`src/rtl/bus_rx_endpoint_if.sv`:
```
// Signal bundle between the bus receive endpoint and its arbiter/consumer side.
// push is a strobe with no backpressure; a read transfers on every edge where rd_valid && rd_en.
interface bus_rx_endpoint_if #(
  parameter int pckg_sz = 16,
  parameter int depth   = 8
);
  localparam int cw = $clog2(depth) + 1;

  logic               push;
  logic [pckg_sz-1:0] D_push;
  logic               rd_en;
  logic               clr_stats;
  logic               rd_valid;
  logic [pckg_sz-1:0] rd_data;
  logic [cw-1:0]      count;
  logic               full;
  logic [15:0]        overflow_cnt;
  logic [15:0]        misroute_cnt;
  logic               underflow;

  modport master (
    output push, D_push, rd_en, clr_stats,
    input  rd_valid, rd_data, count, full, overflow_cnt, misroute_cnt, underflow
  );

  modport slave (
    input  push, D_push, rd_en, clr_stats,
    output rd_valid, rd_data, count, full, overflow_cnt, misroute_cnt, underflow
  );
endinterface

```
`src/rtl/bus_rx_endpoint.sv`:
```
// Receive endpoint: filters arbiter packets by destination ID into a FWFT FIFO
// and keeps saturating drop statistics.
module bus_rx_endpoint #(
  parameter int         pckg_sz   = 16,
  parameter int         depth     = 8,
  parameter logic [7:0] id        = 8'h00,
  parameter logic [7:0] broadcast = 8'hFF
) (
  input logic              clk,
  input logic              reset,
  bus_rx_endpoint_if.slave bus
);
  localparam int aw = $clog2(depth);
  localparam int cw = aw + 1;

  logic [pckg_sz-1:0] mem [depth];
  logic [aw-1:0]      wr_ptr;
  logic [aw-1:0]      rd_ptr;
  logic [cw-1:0]      count_q;
  logic [15:0]        overflow_q;
  logic [15:0]        misroute_q;
  logic               underflow_q;

  logic [7:0] dst;
  logic       match;
  logic       not_empty;
  logic       is_full;
  logic       pop_ok;
  logic       accept;
  logic       ovf_hit;
  logic       mis_hit;

  always_comb begin
    dst       = bus.D_push[pckg_sz-1 -: 8];
    match     = (dst == id) || (dst == broadcast);
    not_empty = (count_q != '0);
    is_full   = (count_q == cw'(depth));
    pop_ok    = bus.rd_en && not_empty;
    // A pop on the same edge frees a slot, so a full FIFO can still take the packet.
    accept    = bus.push && match && (!is_full || pop_ok);
    mis_hit   = bus.push && !match;
    ovf_hit   = bus.push && match && is_full && !pop_ok;
  end

  always_ff @(posedge clk or negedge reset) begin
    if (!reset) begin
      wr_ptr  <= '0;
      rd_ptr  <= '0;
      count_q <= '0;
    end else begin
      if (accept) wr_ptr <= wr_ptr + 1'b1;
      if (pop_ok) rd_ptr <= rd_ptr + 1'b1;
      if (accept && !pop_ok)      count_q <= count_q + 1'b1;
      else if (pop_ok && !accept) count_q <= count_q - 1'b1;
    end
  end

  // Storage carries no reset; stale entries are never visible because count gates rd_valid.
  always_ff @(posedge clk) begin
    if (accept) mem[wr_ptr] <= bus.D_push;
  end

  always_ff @(posedge clk or negedge reset) begin
    if (!reset) begin
      overflow_q  <= '0;
      misroute_q  <= '0;
      underflow_q <= 1'b0;
    end else if (bus.clr_stats) begin
      overflow_q  <= '0;
      misroute_q  <= '0;
      underflow_q <= 1'b0;
    end else begin
      if (ovf_hit && overflow_q != 16'hFFFF) overflow_q <= overflow_q + 16'd1;
      if (mis_hit && misroute_q != 16'hFFFF) misroute_q <= misroute_q + 16'd1;
      if (bus.rd_en && !not_empty) underflow_q <= 1'b1;
    end
  end

  always_comb begin
    bus.rd_valid     = not_empty;
    bus.rd_data      = not_empty ? mem[rd_ptr] : '0;
    bus.count        = count_q;
    bus.full         = is_full;
    bus.overflow_cnt = overflow_q;
    bus.misroute_cnt = misroute_q;
    bus.underflow    = underflow_q;
  end
endmodule

```
`src/flat_wrapper.sv`:
```
// flat-port wrapper written by rule: the top's interface ports become plain ports
module bus_rx_endpoint_flat 
#(
  parameter int         pckg_sz   = 16,
  parameter int         depth     = 8,
  parameter logic [7:0] id        = 8'h00,
  parameter logic [7:0] broadcast = 8'hFF
)
  (clk, reset, bus_push, bus_D_push, bus_rd_en, bus_clr_stats, bus_rd_valid, bus_rd_data, bus_count, bus_full, bus_overflow_cnt, bus_misroute_cnt, bus_underflow);
  bus_rx_endpoint_if #(.pckg_sz(pckg_sz), .depth(depth)) bus_i ();
  input logic clk;
  input logic reset;
  input wire logic [$bits(bus_i.push)-1:0] bus_push;
  input wire logic [$bits(bus_i.D_push)-1:0] bus_D_push;
  input wire logic [$bits(bus_i.rd_en)-1:0] bus_rd_en;
  input wire logic [$bits(bus_i.clr_stats)-1:0] bus_clr_stats;
  output wire logic [$bits(bus_i.rd_valid)-1:0] bus_rd_valid;
  output wire logic [$bits(bus_i.rd_data)-1:0] bus_rd_data;
  output wire logic [$bits(bus_i.count)-1:0] bus_count;
  output wire logic [$bits(bus_i.full)-1:0] bus_full;
  output wire logic [$bits(bus_i.overflow_cnt)-1:0] bus_overflow_cnt;
  output wire logic [$bits(bus_i.misroute_cnt)-1:0] bus_misroute_cnt;
  output wire logic [$bits(bus_i.underflow)-1:0] bus_underflow;
  assign bus_i.push = bus_push;
  assign bus_i.D_push = bus_D_push;
  assign bus_i.rd_en = bus_rd_en;
  assign bus_i.clr_stats = bus_clr_stats;
  assign bus_rd_valid = bus_i.rd_valid;
  assign bus_rd_data = bus_i.rd_data;
  assign bus_count = bus_i.count;
  assign bus_full = bus_i.full;
  assign bus_overflow_cnt = bus_i.overflow_cnt;
  assign bus_misroute_cnt = bus_i.misroute_cnt;
  assign bus_underflow = bus_i.underflow;
  bus_rx_endpoint #(.pckg_sz(pckg_sz), .depth(depth), .id(id), .broadcast(broadcast)) u_core (.clk(clk), .reset(reset), .bus(bus_i));
endmodule
```
`config.mk`:
```
export PLATFORM = ihp-sg13g2
export DESIGN_NAME = bus_rx_endpoint_flat
export DESIGN_NICKNAME = d
export VERILOG_FILES = /design/src/rtl/bus_rx_endpoint_if.sv /design/src/rtl/bus_rx_endpoint.sv /design/src/flat_wrapper.sv
export SDC_FILE = /design/constraint.sdc
export NUM_CORES = 1
export LEC_CHECK = 0
export ABC_AREA = 1
export BUFFER_PORTS_ARGS = -buffer_cell sg13g2_buf_2
export CAP_MARGIN = 20
export CELL_PAD_IN_SITES_DETAIL_PLACEMENT = 1
export CELL_PAD_IN_SITES_GLOBAL_PLACEMENT = 1
export CORE_MARGIN = 35
export CORE_UTILIZATION = 35
export DETAILED_ROUTE_END_ITERATION = 6
export GPL_ROUTABILITY_DRIVEN = 0
export PLACE_DENSITY = 0.71
export SETUP_SLACK_MARGIN = 0.3
export SKIP_CTS_REPAIR_TIMING = 1
export SLEW_MARGIN = 20
export SYNTH_ARGS = -nofsm -noshare
export SYNTH_HDL_FRONTEND = slang
export SYNTH_SLANG_ARGS = --single-unit
```
`constraint.sdc`:
```
create_clock -name clk -period 1.7 [get_ports clk]
set_clock_uncertainty 0.05 [all_clocks]
set_input_delay 0.34 -clock clk [delete_from_list [all_inputs] [get_ports clk]]
set_output_delay 0.34 -clock clk [all_outputs]
set_load 0.02 [all_outputs]
```
# After elaboration in Yosys (flattened, before gate mapping)
# Memory sizes are Yosys's and may differ from the RTL's.
# Index checks and enable logic that the tools add are counted.
# classes
addsub	6
n_eq_ne	4
n_mux	11
n_reduce_logical	24
# ops
op	n
$mux W16	5
$add A16 B1 Y16 const B	2
$ne A16 B16 Y1 const B	2
$logic_and A1 B1 Y1	11
$eq A8 B8 Y1 const B	1
$logic_not A8 Y1	1
$mux W4	2
$reduce_bool A2 Y1	4
$add A3 B1 Y3 const B	2
$logic_not A1 Y1	5
$add A4 B1 Y4 const B	1
$eq A4 B4 Y1 const B	1
$mux W1	4
$reduce_bool A4 Y1	1
$sub A4 B1 Y4 const B	1
$logic_or A1 B1 Y1	2
# word_totals
regBits	43
ramBits	128
input_bits	21
word_cells	52
memories	1
# memory_table
name	words	word_bits	read_ports	rd_ports_with_merged_regs	wr	line_no	rtl
u_core.mem	8	16	1	0	1	bus_rx_endpoint.sv:16	logic [pckg_sz-1:0] mem [depth];

# Depth between registers and ports, before layout
# Gate-level depths: netlist of the first run.
# logic_depth
ltp_word	8
ltp_mapped	15
mapped_depth_nobuf	14

# Worst setup path before layout of the first run
# OpenSTA, ideal clock, no wires.
# synth_path
path_kind	register to register
start	register u_core.count_q[0], in the netlist u_core.bus.count[0]
end	memory u_core.mem[0][6]
t_arrival_ns	1.517
path_slack_ns	0.003
path_stages_with_launch	11
path_cell_list	dfrbpq_1 > buf_1 > nor4_1 > nand2b_1 > nand2_2 > inv_1 > nand3_1 > buf_2 > buf_1 > nand2_1 > o21ai_1
# synth_between
elab_chain_len	6
word_cells_on_any_way	8
classes_between	eq/ne (1); mux (2); reduce/logical (5)
# synth_rtl
element	line_no	rtl
start, declared	bus_rx_endpoint.sv:19	logic [cw-1:0] count_q;
start signal, assigned	bus_rx_endpoint.sv:53	if (accept && !pop_ok) count_q <= count_q + 1'b1;
start signal, assigned	bus_rx_endpoint.sv:54	else if (pop_ok && !accept) count_q <= count_q - 1'b1;
$eq A4 B4 Y1	bus_rx_endpoint.sv:37	is_full = (count_q == cw'(depth));
named net bus_full	flat_wrapper.sv:20	output wire logic [$bits(bus_i.full)-1:0] bus_full;
$logic_not A1 Y1	bus_rx_endpoint.sv:40	accept = bus.push && match && (!is_full || pop_ok);
$logic_or A1 B1 Y1	bus_rx_endpoint.sv:40	
$logic_and A1 B1 Y1	bus_rx_endpoint.sv:40	
$mux W1	bus_rx_endpoint.sv:60	if (accept) mem[wr_ptr] <= bus.D_push;
$mux W1 (implied by the code)	bus_rx_endpoint.sv:60	
end, declared	bus_rx_endpoint.sv:16	
# The timed path passes the listed nets, and every way through them passes these cells.

# Final worst setup path of the first run
# layout_path
start	register u_core.rd_ptr[0]
end	output bus_rd_data[6]
# layout_between
elab_chain_len	2
# layout_rtl
element	line_no	rtl
start, declared	bus_rx_endpoint.sv:18	logic [aw-1:0] rd_ptr;
start signal, assigned	bus_rx_endpoint.sv:52	if (pop_ok) rd_ptr <= rd_ptr + 1'b1;
$mem_v2 Z8 W16	--	
$mux W16	bus_rx_endpoint.sv:81	bus.rd_data = not_empty ? mem[rd_ptr] : '0;
end, declared	flat_wrapper.sv:18	output wire logic [$bits(bus_i.rd_data)-1:0] bus_rd_data;
# Every way passes these cells.

==> flow_metrics.tcl, run 1 <==
set metrics [dict create \
    via_count 7551 \
    final_common_cell "dfrbpq_1" \
    netlist_area_sq_mm 0.01507 \
    grt_max_degree 17 \
    fp.dieArea_sq_mm 0.07700 \
    cts_sinks 171 \
    postLayoutCoreUtil_pct 49.54 \
    tightestPinTransition_ps 267.8 \
    hold_viol 0 \
    status "complete, but fails checks" \
    drc 0 \
    hold_class "input pin to flop" \
    slew_headroom_pct 89.32 \
    r2r_setup_slack_ps 0 \
    antenna_found_initial 0 \
    clock_path_buffers 3 \
    num_rows 54 \
    path_clk_slew_ps 30 \
    ys_types 28 \
    cp-end-kind "primary output" \
    maxCapViolCount 0 \
    syn_avg_cell_area_sq_um 15.47 \
    area_growth_pct 39.17 \
    setup_viol 6 \
    drive_above_1_share_pct 28.98 \
    hold_start "bus_rd_en" \
    critPathKind "flop to primary output" \
    core_sq_mm 0.04233 \
    postLayoutCellArea_sq_mm 0.02097 \
    post-place-ws_ps -95.14 \
    p_leak_nw 1346 \
    htreeDepth 5 \
    grt_pass1_vias 7695 \
    r2r_end "u_core.bus.overflow_cnt[3]$_DFFE_PN0P_" \
    fillers 2883 \
    num_tap_cells 0 \
    antenna_cells 0 \
    fmax_mhz 582.7 \
    cp_data_arrival_time_ps 1330 \
    report.power.total_mw 12.86 \
    layout_common_cells "156 x dfrbpq_1, 135 x o21ai_1, 128 x tiehi, 125 x inv_1, 97 x buf_1" \
    io_buffers 75 \
    grt_pass1_wl_um 51960 \
    grt_usage_pct 5.719 \
    p_per_area_mw_per_mm2 613.4 \
    irDropWorstVdd_mv 9.765 \
    yosysSeqAreaShare_pct 55.60 \
    routed_via_density 5.540 \
    num_io_pins 76 \
    wl_per_cell_um 26.76 \
    r2r_cells 20 \
    fin_crit_ps 1716 \
    numCtsBuffers 49 \
    ys_warn_count 1 \
    die_w_um 277.5 \
    hold_end "u_core.bus.underflow$_DFFE_PN0P_" \
    drt_first_pass_iters 4 \
    worst-path-max-fanout 6 \
    fin_ws_ps -16.12 \
    antenna_left 0 \
    critPathLaunchType "flop" \
    cts_root_buf "buf_8" \
    drv_slew 0 \
    failed_checks "fanout limit, setup timing" \
    holdPathStages 3 \
    period_share_pct 100.9 \
    grt_setup_unrepaired "true" \
    nets 1373 \
    synth_cells 974 \
    drt-total-wl_um 36480 \
    start_util_pct 35.60 \
    regToRegStartpoint "u_core.bus.overflow_cnt[0]$_DFFE_PN0P_" \
    place_hpwl_um 25660 \
    dpl_cell_area_sq_mm 0.01714 \
    critical_path_required_ps 1310 \
    cts_tree "built" \
    grt-ovfl-total 0 \
    clock_latency_ps 380 \
    drt_iter0_markers 297 \
    die_height_um 277.5 \
    drv_fanout 1 \
    ys_seq_elements 171 \
]
[per-layer routing]
metal	wire [um]	share of wire [%]	track usage [%]	up-vias
Metal1	-	-	-	3981
Metal2	21520	59	14.83	3480
Metal4	553	1.5	0	0
Metal3	14400	39	8.666	90
Metal5	0	0	0	-
[stage by stage]
step	instances	hold WS [ps]	setup TNS, ps
3_5_place_dp	1223	229.6	-2917
6_report	1363	120.6	-48.54
2_1_floorplan	1101	214.6	0
3_3_place_gp	1223	225.5	0
5_1_grt	1363	120.5	-3157
4_1_cts	1285	102.3	-3331
[synth_stat cells]
cell | n | share of area [%]
nand2_2 | 15 | 1.1
buf_2 | 8 | 0.48
a21oi_2 | 1 | 0.096
buf_8 | 3 | 0.47
nand2b_1 | 36 | 2.2
nor2_2 | 3 | 0.22
inv_2 | 3 | 0.14
and2_1 | 1 | 0.060
dfrbpq_1 | 171 | 56
buf_4 | 3 | 0.29
nor3_2 | 6 | 0.65
a22oi_1 | 24 | 1.7
inv_4 | 1 | 0.072
xnor2_1 | 5 | 0.48
tiehi | 1 | 0.048
nor2b_2 | 1 | 0.084
nand4_1 | 8 | 0.58
nand2_1 | 141 | 6.8
a21oi_1 | 55 | 3.3
o21ai_1 | 135 | 8.1
nand3_1 | 88 | 5.3
inv_1 | 128 | 4.6
nor4_1 | 2 | 0.14
buf_1 | 40 | 1.9
nor2_1 | 49 | 2.4
nor3_1 | 26 | 1.6
nor2b_1 | 4 | 0.24
and3_1 | 16 | 1.3
[report_power, final]
group / internal [mW] / total [mW] / switching, mW
clock network: 2.83 / 4.20 / 1.37
registers: 5.46 / 5.58 / 0.121
logic: 1.41 / 3.08 / 1.68
total: 9.69 / 12.9 / 3.17
[logic make-up (layout without fill, tap and decap cells)]
logic type | count (synthesis) | count (layout) | share of synthesized area [%]
compound gates | 215 | 215 | 13.27
xor+xnor | 5 | 5 | 0.4817
buf+inv | 186 | 448 | 8.009
flops | 171 | 171 | 55.60
other cells | 1 | 128 | 0.04817
simple gates | 396 | 396 | 22.59
[area by class of cell]
type | instances | area [sq um] | area share (%)
inverters | 132 | 823.7 | 3.928
repair buffers | 254 | 3215 | 15.33
clock buffers | 51 | 1519 | 7.242
flip-flops and latches | 171 | 8404 | 40.08
clock inverters | 11 | 59.88 | 0.2855
multi-input cells | 616 | 6018 | 28.70
tie cells | 128 | 929.0 | 4.430
[worst max path at each step]
stage                                                       from                                       to  slack (ps)  depth (start not counted)
after floorplan           u_core.bus.overflow_cnt[1]$_DFFE_PN0P_  u_core.bus.overflow_cnt[10]$_DFFE_PN0P_         150                         12
after global placement                            bus_D_push[11]              u_core.mem[6][11]$_DFFE_PP_         0.4                         11
after detailed placement                          bus_D_push[15]               u_core.mem[6][3]$_DFFE_PP_        -100                         11
after CTS                           u_core.rd_ptr[1]$_DFFE_PN0P_                          bus_rd_data[11]        -240                          8
after global routing                u_core.rd_ptr[0]$_DFFE_PN0P_                          bus_rd_data[14]        -140                          7
final                               u_core.rd_ptr[0]$_DFFE_PN0P_                           bus_rd_data[6]         -20                          7
[state kept, by name, indices dropped and copies added (netlist names)]
| register | flops |
|---|---|
| u_core.bus.count | 4 |
| u_core.bus.underflow | 1 |
| u_core.bus.misroute_cnt | 16 |
| u_core.rd_ptr | 3 |
| u_core.wr_ptr | 3 |
| u_core.bus.overflow_cnt | 16 |
| u_core.mem | 128 |
[critical path: stages (launching register included)]
cell and delay, ps:
dfrbpq_2 230, buf_2 140, buf_1 120, nand2b_1 70, nand3_1 60, nand3_1 110
and3_1 130, buf_8 90
Power figures use the tool's default switching activity.
==> run 2: changes to the inputs <==
Settings changed: ABC_AREA 1 to 0, CTS_CLUSTER_DIAMETER set to 50, PLACE_DENSITY 0.71 to 0.69.
==> flow_metrics.tcl, run 2 <==
set metrics [dict create \
    nets 1054 \
    final_common_cell "dfrbpq_1" \
    drt-total-wl_um 30990 \
    drv_slew 0 \
    drt_iter0_markers 226 \
    grt_pass1_wl_um 47100 \
    hold_class "input pin to flop" \
    post-place-ws_ps 10.49 \
    yosys-top-cells-area "dfrbpq_1 55%, mux2_1 8.6%, mux4_1 8.0%" \
    startpoint "u_core.rd_ptr[0]$_DFFE_PN0P_" \
    start_util_pct 35.90 \
    p_leak_nw 1502 \
    grt-ovfl-total 0 \
    worst-path-buf-inv 3 \
    synth_cells 741 \
    netlist_area_sq_mm 0.01526 \
    r2r_cells 6 \
    cts_sinks 171 \
    cp-end-kind "primary output" \
    cts_root_buf "buf_8" \
    synthFlopType "dfrbpq_1" \
    failed_checks "fanout limit" \
    antenna_cells 0 \
    synth_top_cell_area_share_pct 54.88 \
    top_register "u_core.mem" \
    yosys.area.top_type "dfrbpq_1" \
    num_io_pins 76 \
    critPathKind "flop to primary output" \
    clock_path_buffers 3 \
    tightestPinTransition_ps 267.6 \
    maxCapViolCount 0 \
    grt_usage_pct 5.258 \
    synth_most_common_cell "dfrbpq_1" \
    drt_first_pass_iters 4 \
    syn_avg_cell_area_sq_um 20.60 \
    critPathSlowestCell "dfrbpq_2" \
    tns_ps 0 \
    hold_viol 0 \
    period_share_pct 98.84 \
    wl_per_cell_um 29.74 \
    drive_above_1_share_pct 19.39 \
    fin_crit_ps 1680 \
    layout_common_cells "161 x dfrbpq_1, 128 x tiehi, 78 x buf_2, 72 x mux2_1, 69 x buf_1" \
    cts_tree "built" \
    die_w_um 278.8 \
    regToRegStartpoint "u_core.bus.count[0]$_DFFE_PN0P_" \
    numCtsBuffers 49 \
    drv_fanout 1 \
    hold_start "bus_clr_stats" \
    cp_num_cells 6 \
    routed_via_density 5.704 \
    largest_reg_flops 128 \
    regArea_sq_mm 0.008395 \
    ys_warn_count 1 \
    antenna_left 0 \
    p_per_area_mw_per_mm2 642.9 \
    report.power.total_mw 12.32 \
    grt_pass1_vias 6664 \
    area_growth_pct 25.53 \
    status "complete, but fails checks" \
    cp_top_family "buffers and inverters" \
    slew_headroom_pct 89.33 \
    core_sq_mm 0.04252 \
    fin_ws_ps 19.76 \
    ys_types 35 \
    num_tap_cells 0 \
    path_clk_slew_ps 30 \
    drc 0 \
    via_count 5944 \
    critical_path_required_ps 1310 \
    worst-path-max-fanout 8 \
    antenna_found_initial 0 \
    critPathLaunchType "flop" \
    htreeDepth 5 \
    grt_max_degree 17 \
    irDropWorstVdd_mv 6.099 \
    cp_data_arrival_time_ps 1290 \
    fillers 2749 \
    holdPathStages 2 \
    io_buffers 75 \
    slowest_delay_ps 220 \
    num_rows 54 \
    clock_latency_ps 370 \
    multiInputGateArea_sq_mm 0.006060 \
    fmax_mhz 595.2 \
    place_hpwl_um 23370 \
    setup_viol 0 \
    ys_seq_elements 171 \
    die_height_um 278.8 \
    path_cells "buf_16, buf_4, mux4_1, nand2_1, a21oi_2, buf_8" \
    grt_setup_unrepaired "true" \
    fp.dieArea_sq_mm 0.07775 \
    ys_top_cells_by_count "171 x dfrbpq_1, 72 x mux2_1, 68 x nand2_1" \
    yosysSeqAreaShare_pct 54.88 \
]
[run 2: cell types whose count changed after synthesis, sizes merged, moves of 14 or more]
cell,previous run,this run
o21ai,135,48
nand3,88,14
a21o,0,20
a21oi,56,38
nand2b,36,22
mux4,0,32
nor2,52,31
a22oi,24,1
nor3,32,12
nand2,156,68
mux2,0,72
inv,132,51
[run 2: cell type report]
class	instances	share of cell area, %
sequential	171	43.81
multi-input combinational	453	31.63
timing repair buffer	179	10.07
clock buffer	49	7.850
tie	128	4.848
inverter	51	1.487
clock inverter	11	0.3125
[run 2: cells by family (layout without fill, tap and decap cells)]
| kind of cell | after synthesis | in the layout | share of synthesized area (%) |
|---|---|---|---|
| xor+xnor | 11 | 11 | 1.046 |
| compound gates | 110 | 110 | 7.132 |
| flops | 171 | 171 | 54.88 |
| simple gates | 228 | 228 | 14.14 |
| buf+inv | 116 | 290 | 6.205 |
| mux | 104 | 104 | 16.55 |
| other cells | 1 | 128 | 0.04755 |
[run 2: per-layer routing]
layer | part of all wire, % | vias up | wire length [um] | track usage [%]
Metal1 | - | 3208 | - | -
Metal2 | 54 | 2697 | 16630 | 12.40
Metal3 | 45 | 37 | 14070 | 8.927
Metal4 | 0.94 | 2 | 290 | 0.02755
Metal5 | 0.013 | - | 4 | 0
[run 2: power by group]
group	internal, mW	switching [mW]
Clock	2.81	1.33
Combinational	1.54	1.05
Sequential	5.51	0.0754
[run 2: final timing paths]
check	endpoint	slack, ps
setup reg to reg	u_core.bus.overflow_cnt[12]$_DFFE_PN0P_	290
hold reg to reg	u_core.bus.underflow$_DFFE_PN0P_	240
hold / removal	u_core.bus.overflow_cnt[3]$_DFFE_PN0P_	120
min in group asynchronous	u_core.bus.misroute_cnt[12]$_DFFE_PN0P_	170
setup / recovery	bus_rd_data[14]	20
max in group asynchronous	u_core.rd_ptr[1]$_DFFE_PN0P_	1000
[run 2: per-stage QoR]
stage / instances / hold slack [ps] / area (sq um) / utilization, %
finish: 1042 / 116.8 / 19160 / 45.06
global route: 1042 / 96.53 / 19160 / 45.06
CTS: 1015 / 80.42 / 18450 / 43.40
detailed placement: 955 / 228.4 / 16890 / 39.72
global placement: 955 / 219.9 / 16890 / 39.72
floorplan: 868 / 210.2 / 16250 / -
==> run 3: changes to the inputs <==
Clock period 1.7 ns to 2.07 ns, I/O delays scaled along.
==> flow_metrics.tcl, run 3 (synthesis gave the netlist of run 2 again) <==
set metrics [dict create \
    fillers 2741 \
    r2r_cells 18 \
    switching_share_pct 20.05 \
    core_sq_mm 0.04252 \
    wl_metal4_um 422 \
    regToRegStartpoint "u_core.bus.count[1]$_DFFE_PN0P_" \
    htreeDepth 5 \
    top_register "u_core.mem" \
    hold_class "input pin to flop" \
    fin_crit_ps 1882 \
    grt_setup_unrepaired "true" \
    clock_latency_ps 370 \
    num_io_pins 76 \
    worst-path-max-fanout 8 \
    drv_slew 0 \
    grt_max_degree 17 \
    cts_root_buf "buf_8" \
    drt_iter0_markers 232 \
    failed_checks "fanout limit" \
    clkPwrFrac_pct 33.4 \
    tightestPinTransition_ps 486.5 \
    hold_end "u_core.bus.overflow_cnt[0]$_DFFE_PN0P_" \
    p_leak_nw 1517 \
    cp_data_arrival_time_ps 2090 \
    start_util_pct 35.90 \
    drv_fanout 1 \
    antenna_cells 0 \
    numCtsBuffers 49 \
    final_common_cell "dfrbpq_1" \
    final_cells 1019 \
    wl_per_cell_um 30.20 \
    combPwrFrac_pct 21.2 \
    antenna_found_initial 0 \
    critPathKind "flop to flop" \
    grt_pass1_wl_um 45930 \
    r2r_end "u_core.bus.count[0]$_DFFE_PN0P_" \
    die_w_um 278.8 \
    clock_path_buffers 3 \
    path_cells "buf_8, nor4_2, buf_1, buf_1, buf_1, buf_1, buf_1, buf_1, buf_1, buf_1, buf_1, buf_1, buf_1, buf_1, buf_1, nand3_1, a21o_1, nand4_1" \
    p_per_area_mw_per_mm2 537.3 \
    critPathSlowestCell "nor4_2" \
    slowest_delay_ps 200 \
    setup_viol 0 \
    period_share_pct 90.93 \
    placedCellCount 936 \
    slew_headroom_pct 80.60 \
    cp-end-kind "flop" \
    grt-ovfl-total 0 \
    status "complete, but fails checks" \
    p_switching_mw 2.043 \
    num_tap_cells 0 \
    io_buffers 75 \
    path_clk_slew_ps 30 \
    critPathLaunchType "flop" \
    hold_viol 0 \
    die_height_um 278.8 \
    cts_tree "built" \
    postLayoutCellArea_sq_mm 0.01896 \
    maxCapViolCount 0 \
    pwr-share-seq_pct 45.4 \
    dpl_cell_area_sq_mm 0.01665 \
    nets 1031 \
    path_common_cell "buf_1" \
    tns_ps 0 \
    place_hpwl_um 22580 \
    drc 0 \
    routed_via_density 5.821 \
    drt-total-wl_um 30780 \
    hold_start "bus_clr_stats" \
    antenna_left 0 \
    area_growth_pct 24.22 \
    cts_sinks 171 \
    route.metal3.wl_um 14000 \
    layout_common_cells "167 x dfrbpq_1, 128 x tiehi, 72 x mux2_1, 69 x buf_2, 62 x inv_1" \
    fmax_mhz 531.3 \
    critical_path_required_ps 2270 \
    grt_usage_pct 5.178 \
    wl_metal2_um 16350 \
    drt_first_pass_iters 4 \
    grt_pass1_vias 6444 \
    fp.dieArea_sq_mm 0.07775 \
    drive_above_1_share_pct 18.16 \
    via_count 5932 \
    intPower_mw 8.144 \
    holdPathStages 2 \
    largest_reg_flops 128 \
    irDropWorstVdd_mv 11.14 \
    num_rows 54 \
    r2r_setup_slack_ps 190 \
]
-- run 3: changes by cell type in the layout (fill, tap and decap cells not counted), sizes merged --
cell  change
buf      -23
-- run 3: power by group through the flow --
stage | clock network, mW | logic [mW] | registers, mW
finish | 3.40 | 2.16 | 4.62
global route | 3.61 | 2.29 | 4.63
CTS | 3.46 | 1.70 | 4.60
detailed placement | 0 | 1.70 | 4.64
global placement | 0 | 1.69 | 4.64
floorplan | 0 | 1.29 | 4.59
-- run 3: layer usage --
metal   GRT usage [%]  vias up  part of all wire, %
Metal2          12.52     2722                   53
Metal1              -     3162                    -
Metal5              0        -                    0
Metal4        0.09368        0                  1.4
Metal3          8.497       48                   46
-- run 3: final cells by class --
type / instances / area, sq um / share of cell area [%]
Tie cell: 128 / 929.0 / 4.899
Inverter: 51 / 277.6 / 1.464
Sequential cell: 171 / 8384 / 44.22
Timing Repair Buffer: 156 / 1740 / 9.176
Multi-Input combinational cell: 453 / 6067 / 32.00
Clock buffer: 49 / 1504 / 7.932
Clock inverter: 11 / 59.88 / 0.3158
-- run 3: how the worst max path moves through the flow --
stage,startpoint,to,slack (ps),cells after the start
after CTS,u_core.rd_ptr[0]$_DFFE_PN0P_,bus_rd_data[1],-30,5
after detailed placement,bus_D_push[13],u_core.mem[7][13]$_DFFE_PP_,110,6
after global placement,bus_D_push[13],u_core.mem[7][9]$_DFFE_PP_,130,6
after floorplan,u_core.rd_ptr[0]$_DFFE_PN0P_,bus_rd_data[6],520,5
final,u_core.bus.count[1]$_DFFE_PN0P_,u_core.bus.count[0]$_DFFE_PN0P_,190,18
after global routing,u_core.bus.count[1]$_DFFE_PN0P_,u_core.bus.count[0]$_DFFE_PN0P_,50,18
-- run 3: per-stage QoR --
step | hold slack (ps) | util (%) | setup WS [ps] | power, mW
3_3_place_gp | 226.9 | 39.17 | 126.8 | 6.324
5_1_grt | 159.8 | 44.59 | 54.07 | 10.53
6_report | 177.9 | 44.59 | 187.7 | 10.19
3_5_place_dp | 227.8 | 39.17 | 112.0 | 6.334
2_1_floorplan | 210.2 | - | 519.5 | 5.879
4_1_cts | 154.0 | 42.84 | -25.53 | 9.764
-- run 3: critical path, delay by kind of cell (launching register included) --
family / cells / cell delay [ps]
flip-flops: 1 / 190
AO/OA/AOI/OAI: 1 / 120
buffers and inverters: 14 / 1060
AND/OR/NAND/NOR: 3 / 330
